Note: the PDK is modified. The flow below ran on ASAP7 with modified .lib files, in which the cells' delays, pin capacitances and power were randomly rescaled. The results are therefore not those of the original ASAP7. The other PDK files (.lef, .gds, wire RC) are unchanged.

<file path="src/rtl/rto_frame_decoder_if.sv">
`timescale 1ns/1ps
// Line-side input and word-side outputs of the RTO frame decoder.
interface rto_frame_decoder_if #(
    parameter int DATA_W = 8
);
    logic              rto_in;
    logic [DATA_W-1:0] data_out;
    logic              data_valid;
    logic              code_err;
    logic              busy;

    modport master (output rto_in, input data_out, data_valid, code_err, busy);
    modport slave  (input rto_in, output data_out, data_valid, code_err, busy);
endinterface

</file>
<file path="src/rtl/rto_frame_decoder.sv">
`timescale 1ns/1ps
// Oversampling RTO line receiver: start, DATA_W bits LSB first, stop; flags code violations.
// data_valid lands (DATA_W+1)*OVS+OVS/4+3 cycles after the first low sample; no backpressure, one-cycle strobes.
module rto_frame_decoder #(
    parameter int OVS    = 16,
    parameter int DATA_W = 8
) (
    input  logic               clk,
    input  logic               rst,
    rto_frame_decoder_if.slave rx
);
    localparam int CW = (OVS > 1) ? $clog2(OVS) : 1;
    localparam int BW = (DATA_W > 1) ? $clog2(DATA_W) : 1;
    localparam logic [CW-1:0] CNT_LAST = CW'(OVS - 1);
    localparam logic [CW-1:0] CNT_SAMP = CW'(OVS / 4);
    localparam logic [CW-1:0] CNT_RET  = CW'(3 * OVS / 4);
    localparam logic [BW-1:0] BIT_LAST = BW'(DATA_W - 1);

    typedef enum logic [1:0] {S_IDLE, S_START, S_DATA, S_STOP} state_t;

    state_t            state_q, state_d;
    logic              sync1_q, sync2_q, prev_q;
    logic [CW-1:0]     cnt_q, cnt_d;
    logic [BW-1:0]     bit_q, bit_d;
    logic [DATA_W-1:0] shift_q, shift_d;
    logic [DATA_W-1:0] data_q, data_d;
    logic              valid_q, valid_d;
    logic              err_q, err_d;
    logic              busy;

    logic fall, at_samp, at_ret, at_wrap;

    assign fall    = prev_q & ~sync2_q;
    assign at_samp = (cnt_q == CNT_SAMP);
    assign at_ret  = (cnt_q == CNT_RET);
    assign at_wrap = (cnt_q == CNT_LAST);

    // Synchroniser resets to the idle level so reset release never looks like a start edge.
    always_ff @(posedge clk) begin
        if (rst) begin
            sync1_q <= 1'b1;
            sync2_q <= 1'b1;
            prev_q  <= 1'b1;
        end else begin
            sync1_q <= rx.rto_in;
            sync2_q <= sync1_q;
            prev_q  <= sync2_q;
        end
    end

    always_ff @(posedge clk) begin
        if (rst) begin
            state_q <= S_IDLE;
            cnt_q   <= '0;
            bit_q   <= '0;
            shift_q <= '0;
            data_q  <= '0;
            valid_q <= 1'b0;
            err_q   <= 1'b0;
        end else begin
            state_q <= state_d;
            cnt_q   <= cnt_d;
            bit_q   <= bit_d;
            shift_q <= shift_d;
            data_q  <= data_d;
            valid_q <= valid_d;
            err_q   <= err_d;
        end
    end

    always_comb begin
        state_d = state_q;
        case (state_q)
            S_IDLE: begin
                if (fall) state_d = S_START;
            end
            S_START: begin
                if (at_samp && sync2_q)     state_d = S_IDLE;
                else if (at_ret && !sync2_q) state_d = S_IDLE;
                else if (at_wrap)            state_d = S_DATA;
            end
            S_DATA: begin
                if (at_ret && !sync2_q)                 state_d = S_IDLE;
                else if (at_wrap && (bit_q == BIT_LAST)) state_d = S_STOP;
            end
            S_STOP: begin
                // Linger one cycle after the good stop sample so busy covers the valid strobe.
                if (valid_q)                  state_d = S_IDLE;
                else if (at_samp && !sync2_q) state_d = S_IDLE;
            end
            default: state_d = S_IDLE;
        endcase
    end

    always_comb begin
        cnt_d   = at_wrap ? '0 : cnt_q + CW'(1);
        bit_d   = bit_q;
        shift_d = shift_q;
        data_d  = data_q;
        valid_d = 1'b0;
        err_d   = 1'b0;
        busy    = (state_q != S_IDLE);
        case (state_q)
            S_IDLE: begin
                cnt_d = fall ? CW'(1) : '0;
                bit_d = '0;
            end
            S_START: begin
                bit_d = '0;
                if (at_ret && !sync2_q) err_d = 1'b1;
            end
            S_DATA: begin
                if (at_samp) shift_d = (shift_q >> 1) | (DATA_W'(sync2_q) << (DATA_W - 1));
                if (at_ret && !sync2_q) err_d = 1'b1;
                if (at_wrap) bit_d = bit_q + BW'(1);
            end
            S_STOP: begin
                if (at_samp && !valid_q) begin
                    if (sync2_q) begin
                        valid_d = 1'b1;
                        data_d  = shift_q;
                    end else begin
                        err_d = 1'b1;
                    end
                end
            end
            default: ;
        endcase
    end

    assign rx.data_out   = data_q;
    assign rx.data_valid = valid_q;
    assign rx.code_err   = err_q;
    assign rx.busy       = busy;
endmodule

</file>
<file path="src/flat_wrapper.sv">
// flat-port wrapper written by rule: the top's interface ports become plain ports
module rto_frame_decoder_flat 
#(
    parameter int OVS    = 16,
    parameter int DATA_W = 8
)
  (clk, rst, rx_rto_in, rx_data_out, rx_data_valid, rx_code_err, rx_busy);
  rto_frame_decoder_if #(.DATA_W(DATA_W)) rx_i ();
  input  logic clk;
  input  logic rst;
  input wire logic [$bits(rx_i.rto_in)-1:0] rx_rto_in;
  output wire logic [$bits(rx_i.data_out)-1:0] rx_data_out;
  output wire logic [$bits(rx_i.data_valid)-1:0] rx_data_valid;
  output wire logic [$bits(rx_i.code_err)-1:0] rx_code_err;
  output wire logic [$bits(rx_i.busy)-1:0] rx_busy;
  assign rx_i.rto_in = rx_rto_in;
  assign rx_data_out = rx_i.data_out;
  assign rx_data_valid = rx_i.data_valid;
  assign rx_code_err = rx_i.code_err;
  assign rx_busy = rx_i.busy;
  rto_frame_decoder #(.OVS(OVS), .DATA_W(DATA_W)) u_core (.clk(clk), .rst(rst), .rx(rx_i));
endmodule
</file>
<file path="config.mk">
export PLATFORM = asap7
export DESIGN_NAME = rto_frame_decoder_flat
export DESIGN_NICKNAME = d
export VERILOG_FILES = /design/src/rtl/rto_frame_decoder_if.sv /design/src/rtl/rto_frame_decoder.sv /design/src/flat_wrapper.sv
export SDC_FILE = /design/constraint.sdc
export NUM_CORES = 1
export LEC_CHECK = 0
export BUFFER_PORTS_ARGS = -buffer_cell BUFx4_ASAP7_75t_R
export CORE_MARGIN = 1
export CORE_UTILIZATION = 35
export CORNER = WC
export CTS_BUF_LIST = BUFx16f_ASAP7_75t_R
export CTS_CLUSTER_SIZE = 30
export DETAILED_ROUTE_END_ITERATION = 7
export PLACE_DENSITY = 0.56
export SETUP_SLACK_MARGIN = 15.0
export SYNTH_ARGS = -nofsm -noshare
export SYNTH_HDL_FRONTEND = slang
export SYNTH_SLANG_ARGS = --single-unit
export WC_NLDM_LIB_FILES = /design/modified/asap7sc7p5t_AO_RVT_SS_nldm_211120.lib /design/modified/asap7sc7p5t_INVBUF_RVT_SS_nldm_220122.lib /design/modified/asap7sc7p5t_OA_RVT_SS_nldm_211120.lib /design/modified/asap7sc7p5t_SIMPLE_RVT_SS_nldm_211120.lib /design/modified/asap7sc7p5t_SEQ_RVT_SS_nldm_220123.lib
</file>
<file path="constraint.sdc">
# times in ps, capacitances in fF
create_clock -name clk -period 740 [get_ports clk]
set_input_delay 111 -clock clk [delete_from_list [all_inputs] [get_ports clk]]
set_output_delay 111 -clock clk [all_outputs]
set_load 3 [all_outputs]
</file>
<file path="asap7_excerpts/config.mk">
# Excerpt of asap7/config.mk
# A value set with ?= is a default, which the design's own settings replace.
export DONT_USE_CELLS          = *x1p*_ASAP7* *xp*_ASAP7*
export DONT_USE_CELLS          += SDF* ICG*
export IO_PLACER_H             ?= M4
export IO_PLACER_V             ?= M5
export PLACE_DENSITY ?= 0.60
export MIN_ROUTING_LAYER       ?= M2
export MIN_CLK_ROUTING_LAYER   ?= M4
export MAX_ROUTING_LAYER       ?= M7
</file>
<file path="asap7_excerpts/tech.lef">
# Excerpt of asap7/lef/asap7_tech_1x_201209.lef
LAYER M2
  TYPE ROUTING ;
  DIRECTION HORIZONTAL ;
  WIDTH 0.018 ;
  PITCH 0.045 0.036 ;
END M2
LAYER M3
  TYPE ROUTING ;
  DIRECTION VERTICAL ;
  PITCH 0.036 ;
  WIDTH 0.018 ;
END M3
LAYER M4
  TYPE ROUTING ;
  DIRECTION HORIZONTAL ;
  PITCH 0.048 ;
  WIDTH 0.024 ;
END M4
LAYER M5
  TYPE ROUTING ;
  DIRECTION VERTICAL ;
  PITCH 0.048 ;
  WIDTH 0.024 ;
END M5
LAYER M6
  TYPE ROUTING ;
  DIRECTION HORIZONTAL ;
  PITCH 0.064 ;
  WIDTH 0.032 ;
END M6
LAYER M7
  TYPE ROUTING ;
  DIRECTION VERTICAL ;
  PITCH 0.064 ;
  WIDTH 0.032 ;
  TYPE ROUTING ;
  DIRECTION VERTICAL ;
END M7
# Excerpt of asap7/lef/asap7sc7p5t_28_R_1x_220121a.lef
SITE asap7sc7p5t
  CLASS CORE ;
  SIZE 0.054 BY 0.270 ;
END asap7sc7p5t
</file>
<file path="asap7_excerpts/setRC.tcl">
# Excerpt of asap7/setRC.tcl
# kohm/um and fF/um, for estimates until the routed wires are extracted.
set_layer_rc -layer M2 -resistance 4.62311E-02 -capacitance 1.84542E-01
set_layer_rc -layer M3 -resistance 3.63251E-02 -capacitance 1.53955E-01
set_layer_rc -layer M4 -resistance 2.03083E-02 -capacitance 1.89434E-01
set_layer_rc -layer M5 -resistance 1.93005E-02 -capacitance 1.71593E-01
set_layer_rc -layer M6 -resistance 1.18619E-02 -capacitance 1.76146E-01
set_layer_rc -layer M7 -resistance 1.25311E-02 -capacitance 1.47030E-01
set_wire_rc -signal -resistance 3.23151E-02 -capacitance 1.73323E-01
set_wire_rc -clock -resistance 5.13971E-02 -capacitance 1.44549E-01
</file>
<file path="asap7_excerpts/modified/cells.lib">
/* modified .lib: these are not the original PDK's values */
/* An excerpt, not the whole library; the values are the modified ones that the flow read. It holds,
   for a selection of cell families, the type with the most total area after synthesis of run 1. It
   also covers part of the worst setup path after synthesis of run 1. Some of that path's arcs have
   their delay table, with only the index points near the path's slews and loads. Further tables are
   examples, with their first few index points only. Units and nominal conditions, the same in each
   file, are given once. Everything else is left out. */
/* /design/modified/asap7sc7p5t_AO_RVT_SS_nldm_211120.lib (modified) */
library (asap7sc7p5t_AO_RVT_SS_nldm_211120) {
  delay_model : table_lookup;
  capacitive_load_unit (1,ff);
  leakage_power_unit : "1pW";
  time_unit : "1ps";
  voltage_unit : "1V";
  nom_voltage : 0.63;
  lu_table_template (delay_template_7x7_x1) {
    variable_1 : input_net_transition;
    variable_2 : total_output_net_capacitance;
  }
  cell (AO21x1_ASAP7_75t_R) {
    area : 0.08748;
    leakage_power () {
      value : 1755.13;
    }
    pin (Y) {
      direction : output;
      function : "(A1 * A2) + (B)";
    }
    pin (A1) {
      direction : input;
      capacitance : 0.643132;
    }
    pin (A2) {
      direction : input;
      capacitance : 0.660315;
    }
    pin (B) {
      direction : input;
      capacitance : 0.661426;
    }
  }
  cell (AOI21x1_ASAP7_75t_R) {
    area : 0.11664;
    pin (Y) {
      direction : output;
      function : "(!A1 * !B) + (!A2 * !B)";
      timing () {
        related_pin : "A1";
        timing_sense : negative_unate;
        timing_type : combinational;
        cell_rise (delay_template_7x7_x1) {
          index_1 ("5, 10, 20");
          index_2 ("0.36, 0.72, 1.44");
          values ( \
            "8.43115, 10.1519, 13.4651", \
            "9.26338, 10.9966, 14.3578", \
            "10.8384, 12.6563, 16.0351" \
          );
        }
      }
    }
    pin (A1) {
      direction : input;
      capacitance : 1.28681;
    }
    pin (A2) {
      direction : input;
      capacitance : 1.10669;
    }
    pin (B) {
      direction : input;
      capacitance : 1.33294;
    }
  }
}
/* /design/modified/asap7sc7p5t_INVBUF_RVT_SS_nldm_220122.lib (modified) */
library (asap7sc7p5t_INVBUF_RVT_SS_nldm_211120) {
  lu_table_template (delay_template_7x7_x1) {
    variable_1 : input_net_transition;
    variable_2 : total_output_net_capacitance;
  }
  power_lut_template (power_template_7x7_x1) {
    variable_1 : input_transition_time;
    variable_2 : total_output_net_capacitance;
  }
  cell (BUFx2_ASAP7_75t_R) {
    area : 0.0729;
    leakage_power () {
      value : 1452.14;
    }
    pin (Y) {
      direction : output;
      function : "A";
      timing () {
        related_pin : "A";
        timing_sense : positive_unate;
        timing_type : combinational;
        cell_rise (delay_template_7x7_x1) {
          index_1 ("5, 10");
          index_2 ("1.44, 2.88, 5.76");
          values ( \
            "13.1798, 16.0406, 21.2573", \
            "14.2043, 17.0778, 22.2409" \
          );
        }
      }
      internal_power () {
        related_pin : "A";
        rise_power (power_template_7x7_x1) {
          index_1 ("5, 10");
          index_2 ("1.44, 2.88");
          values ( \
            "0.0739444, 0.0773123", \
            "0.0729221, 0.0761773" \
          );
        }
      }
    }
    pin (A) {
      direction : input;
      capacitance : 0.440655;
    }
  }
  cell (INVx1_ASAP7_75t_R) {
    area : 0.04374;
    leakage_power () {
      value : 615.227;
    }
    pin (Y) {
      direction : output;
      function : "!A";
      timing () {
        related_pin : "A";
        timing_sense : negative_unate;
        timing_type : combinational;
        cell_rise (delay_template_7x7_x1) {
          index_1 ("5, 10, 20");
          index_2 ("0.72, 1.44, 2.88");
          values ( \
            "7.45202, 10.9675, 17.909", \
            "8.77913, 12.3188, 19.2683", \
            "11.4075, 15.0216, 21.9867" \
          );
        }
      }
    }
    pin (A) {
      direction : input;
      capacitance : 0.636643;
    }
  }
}
/* /design/modified/asap7sc7p5t_OA_RVT_SS_nldm_211120.lib (modified) */
library (asap7sc7p5t_OA_RVT_SS_nldm_211120) {
  lu_table_template (delay_template_7x7_x1) {
    variable_1 : input_net_transition;
    variable_2 : total_output_net_capacitance;
  }
  power_lut_template (power_template_7x7_x1) {
    variable_1 : input_transition_time;
    variable_2 : total_output_net_capacitance;
  }
  cell (OA211x2_ASAP7_75t_R) {
    area : 0.11664;
    leakage_power () {
      value : 1459.07;
    }
    pin (Y) {
      direction : output;
      function : "(A1 * B * C) + (A2 * B * C)";
      timing () {
        related_pin : "A1";
        timing_sense : positive_unate;
        timing_type : combinational;
        cell_fall (delay_template_7x7_x1) {
          index_1 ("20, 40, 80");
          index_2 ("1.44, 2.88");
          values ( \
            "31.8579, 35.5775", \
            "34.7005, 38.423", \
            "40.2391, 43.9973" \
          );
        }
      }
      internal_power () {
        related_pin : "C";
        when : "(!A1 * A2 * B)";
        rise_power (power_template_7x7_x1) {
          index_1 ("5, 10");
          index_2 ("1.44, 2.88");
          values ( \
            "0.07066, 0.0725117", \
            "0.0703277, 0.0721848" \
          );
        }
      }
    }
    pin (A1) {
      direction : input;
      capacitance : 0.425367;
    }
    pin (A2) {
      direction : input;
      capacitance : 0.452519;
    }
    pin (B) {
      direction : input;
      capacitance : 0.343045;
    }
    pin (C) {
      direction : input;
      capacitance : 0.352647;
    }
  }
}
/* /design/modified/asap7sc7p5t_SIMPLE_RVT_SS_nldm_211120.lib (modified) */
library (asap7sc7p5t_SIMPLE_RVT_SS_nldm_211120) {
  lu_table_template (delay_template_7x7_x1) {
    variable_1 : input_net_transition;
    variable_2 : total_output_net_capacitance;
  }
  cell (AND2x2_ASAP7_75t_R) {
    area : 0.08748;
    leakage_power () {
      value : 1377.66;
    }
    pin (Y) {
      direction : output;
      function : "(A * B)";
      timing () {
        related_pin : "A";
        timing_sense : positive_unate;
        timing_type : combinational;
        cell_rise (delay_template_7x7_x1) {
          index_1 ("5, 10");
          index_2 ("1.44, 2.88");
          values ( \
            "17.5656, 21.0877", \
            "18.4508, 21.9711" \
          );
        }
      }
    }
    pin (A) {
      direction : input;
      capacitance : 0.572795;
    }
    pin (B) {
      direction : input;
      capacitance : 0.627697;
    }
  }
  cell (NAND2x1_ASAP7_75t_R) {
    area : 0.08748;
    leakage_power () {
      value : 928.109;
    }
    pin (Y) {
      direction : output;
      function : "(!A) + (!B)";
      timing () {
        related_pin : "A";
        timing_sense : negative_unate;
        timing_type : combinational;
        cell_rise (delay_template_7x7_x1) {
          index_1 ("5, 10, 20");
          index_2 ("0.72, 1.44");
          values ( \
            "11.775, 15.5087", \
            "13.0684, 16.8342", \
            "15.8513, 19.5942" \
          );
        }
      }
    }
    pin (A) {
      direction : input;
      capacitance : 0.980393;
    }
    pin (B) {
      direction : input;
      capacitance : 0.979911;
    }
  }
  cell (NOR2x1_ASAP7_75t_R) {
    area : 0.08748;
    leakage_power () {
      value : 960.296;
    }
    pin (Y) {
      direction : output;
      function : "(!A * !B)";
      timing () {
        related_pin : "A";
        timing_sense : negative_unate;
        timing_type : combinational;
        cell_rise (delay_template_7x7_x1) {
          index_1 ("5, 10, 20");
          index_2 ("0.72, 1.44");
          values ( \
            "13.9447, 18.5948", \
            "15.5768, 20.2614", \
            "18.4022, 23.1218" \
          );
        }
      }
    }
    pin (A) {
      direction : input;
      capacitance : 0.893195;
    }
    pin (B) {
      direction : input;
      capacitance : 0.907871;
    }
  }
  cell (OR3x1_ASAP7_75t_R) {
    area : 0.08748;
    leakage_power () {
      value : 1189.72;
    }
    pin (Y) {
      direction : output;
      function : "(A) + (B) + (C)";
      timing () {
        related_pin : "A";
        timing_sense : positive_unate;
        timing_type : combinational;
        cell_fall (delay_template_7x7_x1) {
          index_1 ("20, 40, 80");
          index_2 ("0.72, 1.44, 2.88");
          values ( \
            "26.8006, 30.2261, 35.8186", \
            "30.2376, 33.6419, 39.2378", \
            "36.0761, 39.7674, 45.4899" \
          );
        }
      }
    }
    pin (A) {
      direction : input;
      capacitance : 0.477786;
    }
    pin (B) {
      direction : input;
      capacitance : 0.444486;
    }
    pin (C) {
      direction : input;
      capacitance : 0.444939;
    }
  }
  cell (XOR2x2_ASAP7_75t_R) {
    area : 0.16038;
    leakage_power () {
      value : 3126.95;
    }
    pin (Y) {
      direction : output;
      function : "(A * !B) + (!A * B)";
      timing () {
        related_pin : "A";
        timing_sense : positive_unate;
        timing_type : combinational;
        when : "!B";
        cell_rise (delay_template_7x7_x1) {
          index_1 ("5, 10, 20");
          index_2 ("1.44, 2.88, 5.76");
          values ( \
            "31.7487, 37.6169, 47.7279", \
            "33.1486, 39.0043, 49.1081", \
            "35.5602, 41.4157, 51.5032" \
          );
        }
      }
    }
    pin (A) {
      direction : input;
      capacitance : 0.872673;
    }
    pin (B) {
      direction : input;
      capacitance : 0.928191;
    }
  }
}
/* /design/modified/asap7sc7p5t_SEQ_RVT_SS_nldm_220123.lib (modified) */
library (asap7sc7p5t_SEQ_RVT_SS_nldm_220123) {
  lu_table_template (delay_template_7x7) {
    variable_1 : input_net_transition;
    variable_2 : total_output_net_capacitance;
  }
  power_lut_template (passive_power_template_7x1) {
    variable_1 : input_transition_time;
  }
  cell (DFFHQNx1_ASAP7_75t_R) {
    area : 0.2916;
    leakage_power () {
      value : 2613.04;
    }
    pin (QN) {
      direction : output;
      function : "IQN";
      timing () {
        related_pin : "CLK";
        timing_sense : non_unate;
        timing_type : rising_edge;
        cell_fall (delay_template_7x7) {
          index_1 ("5, 10, 20");
          index_2 ("2.88, 5.76, 11.52");
          values ( \
            "77.6833, 94.0573, 120.888", \
            "79.2499, 95.6286, 122.455", \
            "82.3539, 98.7392, 125.519" \
          );
        }
      }
    }
    pin (CLK) {
      direction : input;
      capacitance : 0.455571;
      internal_power () {
        when : "(!D * !QN)";
        fall_power (passive_power_template_7x1) {
          index_1 ("5, 10");
          values ( \
            "0.248216, 0.247059" \
          );
        }
      }
    }
    pin (D) {
      direction : input;
      capacitance : 0.535221;
    }
    ff (IQN,IQNN) {
      clocked_on : "CLK";
      next_state : "!D";
    }
  }
}
</file>
The following results are with the modified .lib, not the original.
* Word level (Yosys, flattened, before mapping)
Cells that the tools add are included.
** Storage, ports and cells
- Word-level logic and storage cells :: 65
- Input bits :: 3
- Bits in registers :: 30
** Cells by class
- Reduce and logical (&&, ||, !) cells :: 17
- Equal/unequal tests :: 12
- Add/subtract/negate cells :: 2
- Mux-type cells :: 19
- Bitwise logic cells :: 5
** Operator list (count)
- $mux 2 :: 8
- $eq 4x4->1 const B :: 2
- $mux 4 :: 2
- $or 7x8->8 :: 1
- $pmux 2 s4 :: 1
- $ne 3x1->1 const B :: 2
- $pmux 3 s2 :: 1
- $logic_and 1x1->1 :: 5
- $mux 1 :: 5
- $add 4x1->4 const B :: 1
- $eq 2x2->1 const B :: 2
- $eq 4x3->1 const B :: 1
- $ne 2x1->1 const B :: 2
- $ne 4x1->1 const B :: 1
- $reduce_and 2->1 :: 2
- $reduce_and 4->1 :: 1
- $reduce_bool 2->1 :: 2
- $reduce_or 2->1 :: 2
- $add 3x1->3 const B :: 1
- $eq 3x3->1 const B :: 1
- $mux 3 :: 1
- $not 1->1 :: 3
- $reduce_and 3->1 :: 1
- $reduce_or 3->1 :: 1
- other kinds (5) :: 6

* Longest topological paths before layout
Gate-level depths: netlist of run 1.
- Depth in word-level cells :: 5
- Gate-level depth with buffers :: 8

* Worst setup path before layout of run 1
Ideal clock, no wire load.
- Path type :: reg2reg
- Start point :: register u_core.cnt_q[2]
- End point :: register u_core.state_q[0]
- Slack :: 469.0 ps
- Period minus slack after synthesis :: 271.0 ps
- Data required time :: 715.5 ps
- Data arrival time :: 246.5 ps
- Cell stages (with the launch flop) :: 6
- Path through :: DFFHQNx1 -> OR4x1 -> OA211x2 -> AO221x1 -> OR3x1 -> AOI21x1
** Between the ends
- Cells in the longest elaborated chain, start to end :: 5
** RTL lines
- from (decl) :: line rto_frame_decoder.sv:23 : logic [CW-1:0] cnt_q, cnt_d;
- from (signal assigned) :: line rto_frame_decoder.sv:62 : cnt_q <= cnt_d;
- $eq 4x4->1 :: line rto_frame_decoder.sv:35 : assign at_ret = (cnt_q == CNT_RET);
- $logic_and 1x1->1 :: line rto_frame_decoder.sv:79, rto_frame_decoder.sv:83
- $mux 2 :: line rto_frame_decoder.sv:79 : else if (at_ret && !sync2_q) state_d = S_IDLE;
- $mux 2 :: line rto_frame_decoder.sv:78 : if (at_samp && sync2_q) state_d = S_IDLE;
- $pmux 2 s4 :: line rto_frame_decoder.sv:73 : case (state_q)
- to (signal assigned) :: line rto_frame_decoder.sv:61 : state_q <= state_d;
- to (decl) :: line rto_frame_decoder.sv:21 : state_t state_q, state_d;
Several ways; a longest one is shown, not always the timed one.
A chain may end at the register's enable or synchronous reset.

* Worst setup path after layout of run 1
- Start point :: register u_core.state_q[1]
- End point :: output rx_busy
** Between the ends
- Cells in the longest elaborated chain, start to end :: 1
** RTL lines
- $reduce_bool 2->1 :: line rto_frame_decoder.sv:102 : busy = (state_q != S_IDLE);
- to (decl) :: line flat_wrapper.sv:15 : output wire logic [$bits(rx_i.busy)-1:0] rx_busy;
No other way between the ends.

* Use of the excerpt's cells after synthesis of run 1
** Cells by type
- DFFHQNx1 :: count 30, area 8.748 µm²
- OA211x2 :: count 19, area 2.216 µm²
- BUFx2 :: count 20, area 1.458 µm²
- NAND2x1 :: count 16, area 1.400 µm²
- INVx1 :: count 23, area 1.006 µm²
- AO21x1 :: count 8, area 0.700 µm²
- AND2x2 :: count 7, area 0.612 µm²
- OR3x1 :: count 6, area 0.525 µm²
- XOR2x2 :: count 3, area 0.481 µm²
- AOI21x1 :: count 2, area 0.233 µm²
- NOR2x1 :: count 2, area 0.175 µm²
- other types (13) :: count 30, area 3.237 µm²
- all cells :: count 166, area 20.791 µm²

* Worst setup path after synthesis of run 1, arc by arc
Ideal clock, no wire load.
** Launch
- Path type :: reg2reg
- Clock arrival at the launching flip-flop :: 0.0 ps
** Arc by arc
- DFFHQNx1 :: arc CLK->QN, edge in and out rise->fall, slew at the input 0.0 ps, load 3.97 fF, cell delay 82.3 ps, output arrival 82.3 ps
- OR4x1 :: arc D->Y, edge in and out fall->fall, slew at the input 55.9 ps, load 3.57 fF, cell delay 53.1 ps, output arrival 135.3 ps
- OA211x2 :: arc A1->Y, edge in and out fall->fall, slew at the input 31.6 ps, load 0.56 fF, cell delay 31.2 ps, output arrival 166.6 ps
- AO221x1 :: arc B2->Y, edge in and out fall->fall, slew at the input 12.2 ps, load 2.39 fF, cell delay 38.7 ps, output arrival 205.3 ps
- OR3x1 :: arc A->Y, edge in and out fall->fall, slew at the input 24.8 ps, load 1.29 fF, cell delay 30.3 ps, output arrival 235.6 ps
- AOI21x1 :: arc A1->Y, edge in and out fall->rise, slew at the input 15.2 ps, load 0.54 fF, cell delay 11.0 ps, output arrival 246.5 ps
** End of the path
- Data arrival time :: 246.5 ps
- Data required time :: 715.5 ps
- Slack :: 469.0 ps

The following results are with the modified .lib, not the original.
==> results.yml, run 1 <==
outcome:
  status: "completed"
critical_path:
  rr_startpoint: "u_core.cnt_q[0]"
  cp-startpoint: "u_core.state_q[1]"
  worstPathMaxFanout: 9
  start_kind: "flip-flop"
  worstRegToRegCells: 5
  endpoint_kind: "primary output"
  crit_type: "reg -> out"
  timing.rr.end: "u_core.state_q[0]"
  worst-r2r-setup-slack_ps: 451
  critPathArrivalTime_ps: 209
  crit_end: "rx_busy"
  critPathRequiredTime_ps: 629
timing:
  fin_crit_sh_pct: 43.28
  slew_headroom_pct: 51.17
  maxSlewViolCount: 0
  hold_violations: 0
  worst_hold_slack_ps: 56.63
  worst_pin_slew_ps: 156.3
  fmax_mhz: 3122
  rsz0062_at_grt: "no"
  setup_tns_ps: 0
  period_minus_slack_ps: 320.3
  setup_viol: 0
  skew_ps: 1.310
routing:
  top_layer: "M5"
  via_per_inst: 5.710
  wire_per_inst_um: 1.383
  via_count: 1222
  antenna_left: 0
  drcViolationCount: 0
  first_pass_iters: 3
  wl_m3_um: 136
  wl_m2_um: 132
  wl_m4_um: 13
  drt-initial-drc-count: 42
  drt-total-wl_um: 296
power_and_ir_drop:
  power.density_nw_per_um2: 3482
  p_leak_nw: 257.8
  p_total_mw: 0.08082
  ir_drop_v: 0.001129
die:
  die_h_um: 9.707
  die_w_um: 9.707
  num_rows: 28
  die-area_um2: 94.23
  pin_count: 14
  core_region_area_um2: 57.97
  start_util_pct: 35.87
global_route:
  grt_pass1_wl_um: 499
  gr-total-overflow: 0
  grt_max_degree: 24
  grt.total_usage_pct: 4.119
  grt_pass1_vias: 1142
yosys:
  synth-seq-cells: 30
  syn_avg_cell_area_um2: 0.1252
  yosysWarnings: 1
  syn_nets: 169
  syn_inst: 166
  yosysUniqueCellTypes: 24
  synth.cell_area_um2: 20.79
  ys_seq_area_share_pct: 42.08
place:
  placed_cell_area_um2: 21.56
  io_buffers: 13
  dp_hpwl_um: 212
  finalWeightedCongestion: 0.4856
cts:
  cts_tree: "done"
  cts.clk_slew.worst_paths_ps: 7
  htreeDepth: 2
  clock_sinks: 30
  cts_resized: 0
  cts_hold_buf: 0
  insertion_delay_ps: 27
  clock_path_buffers: 2
  cts_buffers: 5
  clockRootBuffer: "BUFx16f"
  postCtsSetupBuffers: 0
job:
  cap_violations: 0
worst_hold_path:
  hold_depth: 1
  hold_path_class: "reg -> reg"
final_layout:
  fin_nets: 162
  syn_to_final_growth_pct: 11.64
  diodes: 0
  fin_area_um2: 23.21
  drive_gt1_share_pct: 32.91
## flip-flops by register name, summed over array words and instances (netlist names)
signal                cells
u_core.state_q            2
u_core.rx.data_valid      1
u_core.rx.data_out        8
u_core.sync2_q            1
u_core.rx.code_err        1
u_core.cnt_q              4
u_core.bit_q              3
u_core.prev_q             1
u_core.shift_q            8
u_core.sync1_q            1
## report_power, final
part / leakage [nW] / internal [mW] / switching (mW)
combinational: 165 / 0.00714 / 0.0116
sequential: 65.0 / 0.0232 / 0.00395
clock: 27.5 / 0.0199 / 0.0147
## critical path: stages (launching register included)
cell and delay [ps]:
DFFHQNx1 104, NAND2x1 47, BUFx4 29
## per-layer routing
metal,GRT usage (%),vias to the layer above
M1,-,518
M2,9.129,651
M3,7.282,39
M4,1.645,14
M5,2.243,0
M6,0,0
M7,0,-
## cells by family after synthesis
| group | Yosys count | synth area share [%] |
|---|---|---|
| xor+xnor | 4 | 3.086 |
| simple gates | 46 | 20.13 |
| compound gates | 36 | 19.35 |
| buf+inv | 50 | 15.36 |
| flops | 30 | 42.08 |
## Yosys cell counts
master	n	area, µm²
NOR2x1	2	0.1750
AND4x1	1	0.1021
AO221x1	2	0.2916
XNOR2x2	1	0.1604
AND2x2	7	0.6124
OR4x2	1	0.1166
AND4x2	1	0.1166
AND3x1	5	0.4374
OR3x1	6	0.5249
OR2x2	1	0.08748
AOI21x1	2	0.2333
NAND2x1	16	1.400
XOR2x2	3	0.4811
DFFHQNx1	30	8.748
BUFx3	4	0.3499
OR4x1	5	0.5103
OAI21x1	5	0.5832
BUFx6f	1	0.1458
OA211x2	19	2.216
INVx1	23	1.006
BUFx4f	2	0.2333
BUFx2	20	1.458
AO21x1	8	0.6998
AND3x2	1	0.1021
## how the worst min path moves through the flow
stage                     endpoint           start
global placement    u_core.sync2_q  u_core.sync1_q
floorplan           u_core.sync2_q  u_core.sync1_q
global route        u_core.sync2_q  u_core.sync1_q
CTS                 u_core.sync2_q  u_core.sync1_q
finish              u_core.sync2_q  u_core.sync1_q
detailed placement  u_core.sync2_q  u_core.sync1_q
## through the flow
step / setup WS (ps) / std cells / utilization, %
after floorplan: 469.0 / 166 / -
final: 419.7 / 214 / 40.04
after CTS: 420.6 / 214 / 40.04
after global placement: 452.4 / 208 / 37.20
after global routing: 415.2 / 214 / 40.04
after detailed placement: 448.5 / 208 / 37.20
## cells in the final DEF, fill, tap and decap left out, types with 3 or more instances in the layout
cell and count:
DFFHQNx1 30, INVx1 24, OA211x2 19, NAND2x1 16
BUFx4 13, AO21x1 8, AND2x2 7, OR3x1 6
AND3x1 5, OR4x1 5, OAI21x1 5, BUFx16f 5
XOR2x2 3
## cell type report
class                   instances  area, µm²
clock buffers                   5      1.604
repair buffers                 13      1.327
well taps                      56      1.633
multi-input cells              86      8.850
fillers                       273      34.76
inverters                      23      1.006
flip-flops and latches         30      8.748
clock inverters                 1    0.04374
Power figures use the tool's default switching activity.
==> inputs of run 2 (changes only) <==
- clock period: 740 -> 321 ps (I/O delays scaled with it)
The following results are with the modified .lib, not the original.
==> results.yml, run 2 (synthesis results as in run 1) <==
timing:
  slew_headroom_pct: 76.20
  fin_crit_sh_pct: 87.59
  period_minus_slack_ps: 281.2
  setup_viol: 0
  hold_violations: 0
  fmax_mhz: 3557
  skew_ps: 1.376
  rsz0062_at_grt: "no"
  worst_pin_slew_ps: 76.16
  setup_tns_ps: 0
  maxSlewViolCount: 0
critical_path:
  timing.rr.end: "u_core.state_q[0]"
  critPathRequiredTime_ps: 328
  critPathSlowestCell: "DFFHQNx1"
  endpoint_kind: "flip-flop"
  worst-r2r-setup-slack_ps: 40
  crit_path_cell_trace: "OR4x1 > OA211x2 > AO221x1 > OR3x1 > AOI21x1"
  start_kind: "flip-flop"
  worstPathMaxFanout: 6
  crit_type: "reg -> reg"
  critPathArrivalTime_ps: 289
  worstRegToRegCells: 5
  rr_startpoint: "u_core.cnt_q[1]"
  critPathMaxStageDelay_ps: 89
power_and_ir_drop:
  clkPwrFrac_pct: 43.2
  swShare_pct: 37.70
  ir_drop_v: 0.002200
  p_sw_mw: 0.07222
  p_int_mw: 0.1191
  power.density_nw_per_um2: 8007
  p_leak_nw: 270.0
  p_total_mw: 0.1916
  comb_power_share_pct: 27.9
  seqPwrFrac_pct: 29.0
cts:
  cts_resized: 0
  cts.clk_slew.worst_paths_ps: 7
  cts_buffers: 5
  cts_hold_buf: 0
  htreeDepth: 2
  clock_sinks: 30
  postCtsSetupBuffers: 0
  clock_path_buffers: 2
  insertion_delay_ps: 27
  clockRootBuffer: "BUFx16f"
  cts_tree: "done"
die:
  die_w_um: 9.707
  core_region_area_um2: 57.97
  pin_count: 14
  start_util_pct: 35.87
  num_rows: 28
  die_h_um: 9.707
  die-area_um2: 94.23
routing:
  drt-total-wl_um: 301
  first_pass_iters: 4
  wl_m2_um: 127
  drcViolationCount: 0
  antenna_left: 0
  via_count: 1267
  wl_m4_um: 26
  wire_per_inst_um: 1.350
  via_per_inst: 5.682
  drt-initial-drc-count: 41
  wl_m3_um: 138
final_layout:
  final_common_cell: "DFFHQNx1"
  diodes: 0
  fin_nets: 169
  fill_cells: 297
  drive_gt1_share_pct: 35.93
  layout_common_cells: "DFFHQNx1 (30), INVx1 (25), OA211x2 (19)"
  final_cells: 223
  final_util_pct: 41.27
  syn_to_final_growth_pct: 15.08
  fin_area_um2: 23.93
place:
  io_buffers: 13
  dp_hpwl_um: 220
  finalWeightedCongestion: 0.5123
  placed_cell_area_um2: 22.18
  dp.cells: 215
worst_hold_path:
  min_to: "u_core.cnt_q[0]"
  hold_depth: 2
  hold_path_class: "in -> reg"
  worstHoldStart: "rst"
global_route:
  grt_pass1_vias: 1188
  gr-total-overflow: 0
  grt_pass1_wl_um: 511
  grt.total_usage_pct: 4.147
  grt_max_degree: 17
outcome:
  status: "completed"
job:
  cap_violations: 0
run 2: changes by cell type in the layout (fill, tap and decap cells not counted):
cell,change
INVx1,+1
INVx2,+1
BUFx3,+7
run 2: area by class of cell:
type,instances,area [µm²],share of cell area [%]
timing repair buffer,20,1.939,8.105
multi-input combinational,86,8.850,36.99
sequential,30,8.748,36.56
tap,56,1.633,6.825
clock buffer,5,1.604,6.703
clock inverter,3,0.1458,0.6094
inverter,23,1.006,4.205
run 2: worst max-delay path by stage:
stage | from | to | slack, ps
after floorplan | u_core.cnt_q[2] | u_core.state_q[0] | 50
after global placement | u_core.cnt_q[1] | u_core.state_q[0] | 42
after detailed placement | u_core.cnt_q[1] | u_core.state_q[0] | 37
after CTS | u_core.cnt_q[1] | u_core.state_q[0] | 40
after global routing | u_core.cnt_q[1] | u_core.state_q[0] | 33
final | u_core.cnt_q[1] | u_core.state_q[0] | 40
run 2: worst max-delay path: cells and delay by family (launching register included):
kind / cells / cell delay (ps)
simple gates: 2 / 87
flops: 1 / 89
compound gates: 3 / 83
run 2: per-layer routing:
metal  part of all wire, %  up-vias  global-route usage, %
M1                       -      534                      -
M2                      42      650                  9.181
M3                      46       70                  7.411
M4                     8.6       13                  2.320
M5                     2.7        0                  1.451
M6                       0        0                      0
M7                       0        -                      0
run 2: power by group through the flow:
stage | logic [mW] | clock network (mW) | registers (mW)
final | 0.0534 | 0.0827 | 0.0555
after floorplan | 0.0483 | 0 | 0.0556
after CTS | 0.0537 | 0.0841 | 0.0555
after global placement | 0.0530 | 0 | 0.0559
after global routing | 0.0567 | 0.0875 | 0.0557
after detailed placement | 0.0536 | 0 | 0.0560
run 2: through the flow:
step,setup slack (ps),hold WS (ps)
2_1_floorplan,49.96,56.25
3_3_place_gp,42.45,56.66
3_5_place_dp,36.88,57.63
4_1_cts,40.25,33.05
5_1_grt,32.64,32.77
6_report,39.85,33.19
==> inputs of run 3 (changes only) <==
- ABC_AREA: default -> 1
- SKIP_LAST_GASP: default -> 1
- clock period: 321 -> 312 ps (I/O delays scaled with it)
The following results are with the modified .lib, not the original.
==> results.yml, run 3 <==
final_layout:
  drive_gt1_share_pct: 32.80
  fill_cells: 297
  diodes: 0
  layout_common_cells: "DFFHQNx1 (30), AO21x1 (29), INVx1 (24)"
  final_common_cell: "DFFHQNx1"
  final_cells: 242
  syn_to_final_growth_pct: 20.64
  fin_nets: 188
cts:
  postCtsSetupBuffers: 0
  cts_tree: "done"
  cts_hold_buf: 0
  clockRootBuffer: "BUFx16f"
  htreeDepth: 2
  cts.clk_slew.worst_paths_ps: 7
  cts_resized: 0
  insertion_delay_ps: 28
  cts_buffers: 5
  clock_sinks: 30
  clock_path_buffers: 2
power_and_ir_drop:
  p_int_mw: 0.1283
  clkPwrFrac_pct: 39.7
  p_sw_mw: 0.08798
  power.density_nw_per_um2: 8496
  p_leak_nw: 290.4
  comb_power_share_pct: 33.7
  ir_drop_v: 0.002431
  swShare_pct: 40.63
  seqPwrFrac_pct: 26.6
routing:
  via_per_inst: 5.368
  antenna_left: 0
  wire_per_inst_um: 1.298
  drt-initial-drc-count: 30
  drcViolationCount: 0
  via_count: 1299
  first_pass_iters: 3
  drt-total-wl_um: 314
place:
  dp.cells: 234
  pre_cts_ws_ps: 45.27
  dp_hpwl_um: 250.4
  io_buffers: 13
  finalWeightedCongestion: 0.5139
critical_path:
  critPathSlowestCell: "DFFHQNx1"
  timing.rr.end: "u_core.rx.data_out[3]"
  worstRegToRegCells: 7
  worst-r2r-setup-slack_ps: 49
  crit_end: "u_core.rx.data_out[3]"
  crit_family: "simple AND/OR/NAND/NOR gates"
  cp.depth: 7
  start_kind: "flip-flop"
  rr_startpoint: "u_core.cnt_q[2]"
  critPathArrivalTime_ps: 270
  crit_path_cell_trace: "INVx4 > AND2x4 > NAND2x2 > INVx2 > AND3x1 > INVx3 > AOI21x1"
  critPathMaxStageDelay_ps: 79
  cp.buffers_inverters: 3
  cp-startpoint: "u_core.cnt_q[2]"
  critPathRequiredTime_ps: 319
  crit_type: "reg -> reg"
  endpoint_kind: "flip-flop"
  worstPathMaxFanout: 10
yosys:
  synth.cell_area_um2: 21.13
  synth-seq-cells: 30
  yosysUniqueCellTypes: 28
  synth_top_flop_cell: "DFFHQNx1"
  synth-async-reset-ratio_pct: 0
  synth_top_area_share_pct: 41.41
  syn_inst: 167
  syn_nets: 170
  ys_seq_area_share_pct: 41.41
  netlist_top_cells_count: "DFFHQNx1 (30), AO21x1 (29), INVx1 (22), INVx2 (14), AOI21x1 (10)"
  yosysWarnings: 1
  synth_top_area_cell: "DFFHQNx1"
  yosys-top-cells-area: "DFFHQNx1 (41%), AO21x1 (12%), AOI21x1 (5.5%)"
  synthMostInstantiatedCell: "DFFHQNx1"
  syn_avg_cell_area_um2: 0.1265
die:
  pin_count: 14
  start_util_pct: 36.19
  die_w_um: 9.769
  num_rows: 28
  die-area_um2: 95.43
  die_h_um: 9.769
  core_region_area_um2: 58.38
timing:
  setup_ws_ps: 48.77
  fin_crit_sh_pct: 84.37
  skew_ps: 1.303
  rsz0062_at_grt: "no"
  fmax_mhz: 3799
  worst_pin_slew_ps: 81.42
  setup_tns_ps: 0
  period_minus_slack_ps: 263.2
  maxSlewViolCount: 0
  hold_violations: 0
  slew_headroom_pct: 74.56
  setup_viol: 0
worst_hold_path:
  hold_path_class: "in -> reg"
global_route:
  grt_pass1_wl_um: 561
  grt_max_degree: 21
  gr-total-overflow: 0
  grt_pass1_vias: 1288
  grt.total_usage_pct: 4.501
job:
  cap_violations: 0
outcome:
  status: "completed"
[run 3: metrics by stage]
step | util (%) | hold slack [ps] | total power [mW] | area [µm²]
2_1_floorplan | - | 56.25 | 0.1263 | 21.13
3_3_place_gp | 40.66 | 57.17 | 0.1311 | 23.74
3_5_place_dp | 40.66 | 57.30 | 0.1318 | 23.74
4_1_cts | 43.66 | 42.49 | 0.2185 | 25.49
5_1_grt | 43.66 | 42.56 | 0.2250 | 25.49
6_report | 43.66 | 42.70 | 0.2165 | 25.49
[run 3: worst reg2reg max path, stage by stage (launching register included)]
cell      delay, ps
DFFHQNx1         79
INVx4            17
AND2x4           22
NAND2x2          12
INVx2             9
AND3x1           53
INVx3            35
AOI21x1          17
[run 3: final cells by class]
class / count / area (µm²) / area share, %
tap: 56 / 1.633 / 6.407
sequential: 30 / 8.748 / 34.32
inverter: 39 / 2.012 / 7.895
timing repair buffer: 18 / 1.764 / 6.922
multi-input combinational: 91 / 9.579 / 37.59
clock inverter: 3 / 0.1458 / 0.5721
clock buffer: 5 / 1.604 / 6.293
[run 3: cell families after synthesis]
logic type,after synthesis,share of synthesized area (%)
compound gates,53,25.95
buf+inv,46,13.25
simple gates,38,19.39
flops,30,41.41
[run 3: worst min path at each step]
stage	from	to	slack, ps	depth (start not counted)
final	rx_rto_in	u_core.sync1_q	43	2
after global routing	rx_rto_in	u_core.sync1_q	43	2
after CTS	rx_rto_in	u_core.sync1_q	42	2
after detailed placement	u_core.sync1_q	u_core.sync2_q	57	1
after global placement	u_core.sync1_q	u_core.sync2_q	57	1
after floorplan	u_core.sync1_q	u_core.sync2_q	56	1
[run 3: per-layer routing]
| metal | vias up | part of all wire, % | routed length (µm) | global-route usage (%) |
|---|---|---|---|---|
| M1 | 567 | - | - | - |
| M2 | 680 | 45 | 142 | 10.13 |
| M3 | 42 | 47 | 147 | 8.544 |
| M4 | 10 | 5.7 | 18 | 1.885 |
| M5 | 0 | 1.6 | 5 | 1.441 |
| M6 | 0 | 0 | 0 | 0 |
| M7 | - | 0 | 0 | 0 |
[run 3: power by group through the flow]
stage                     clock network (mW)  registers, mW  logic (mW)
after global routing                  0.0898         0.0578      0.0773
after detailed placement                   0         0.0581      0.0737
after floorplan                            0         0.0603      0.0659
after CTS                             0.0871         0.0576      0.0738
after global placement                     0         0.0581      0.0730
final                                 0.0859         0.0576      0.0730
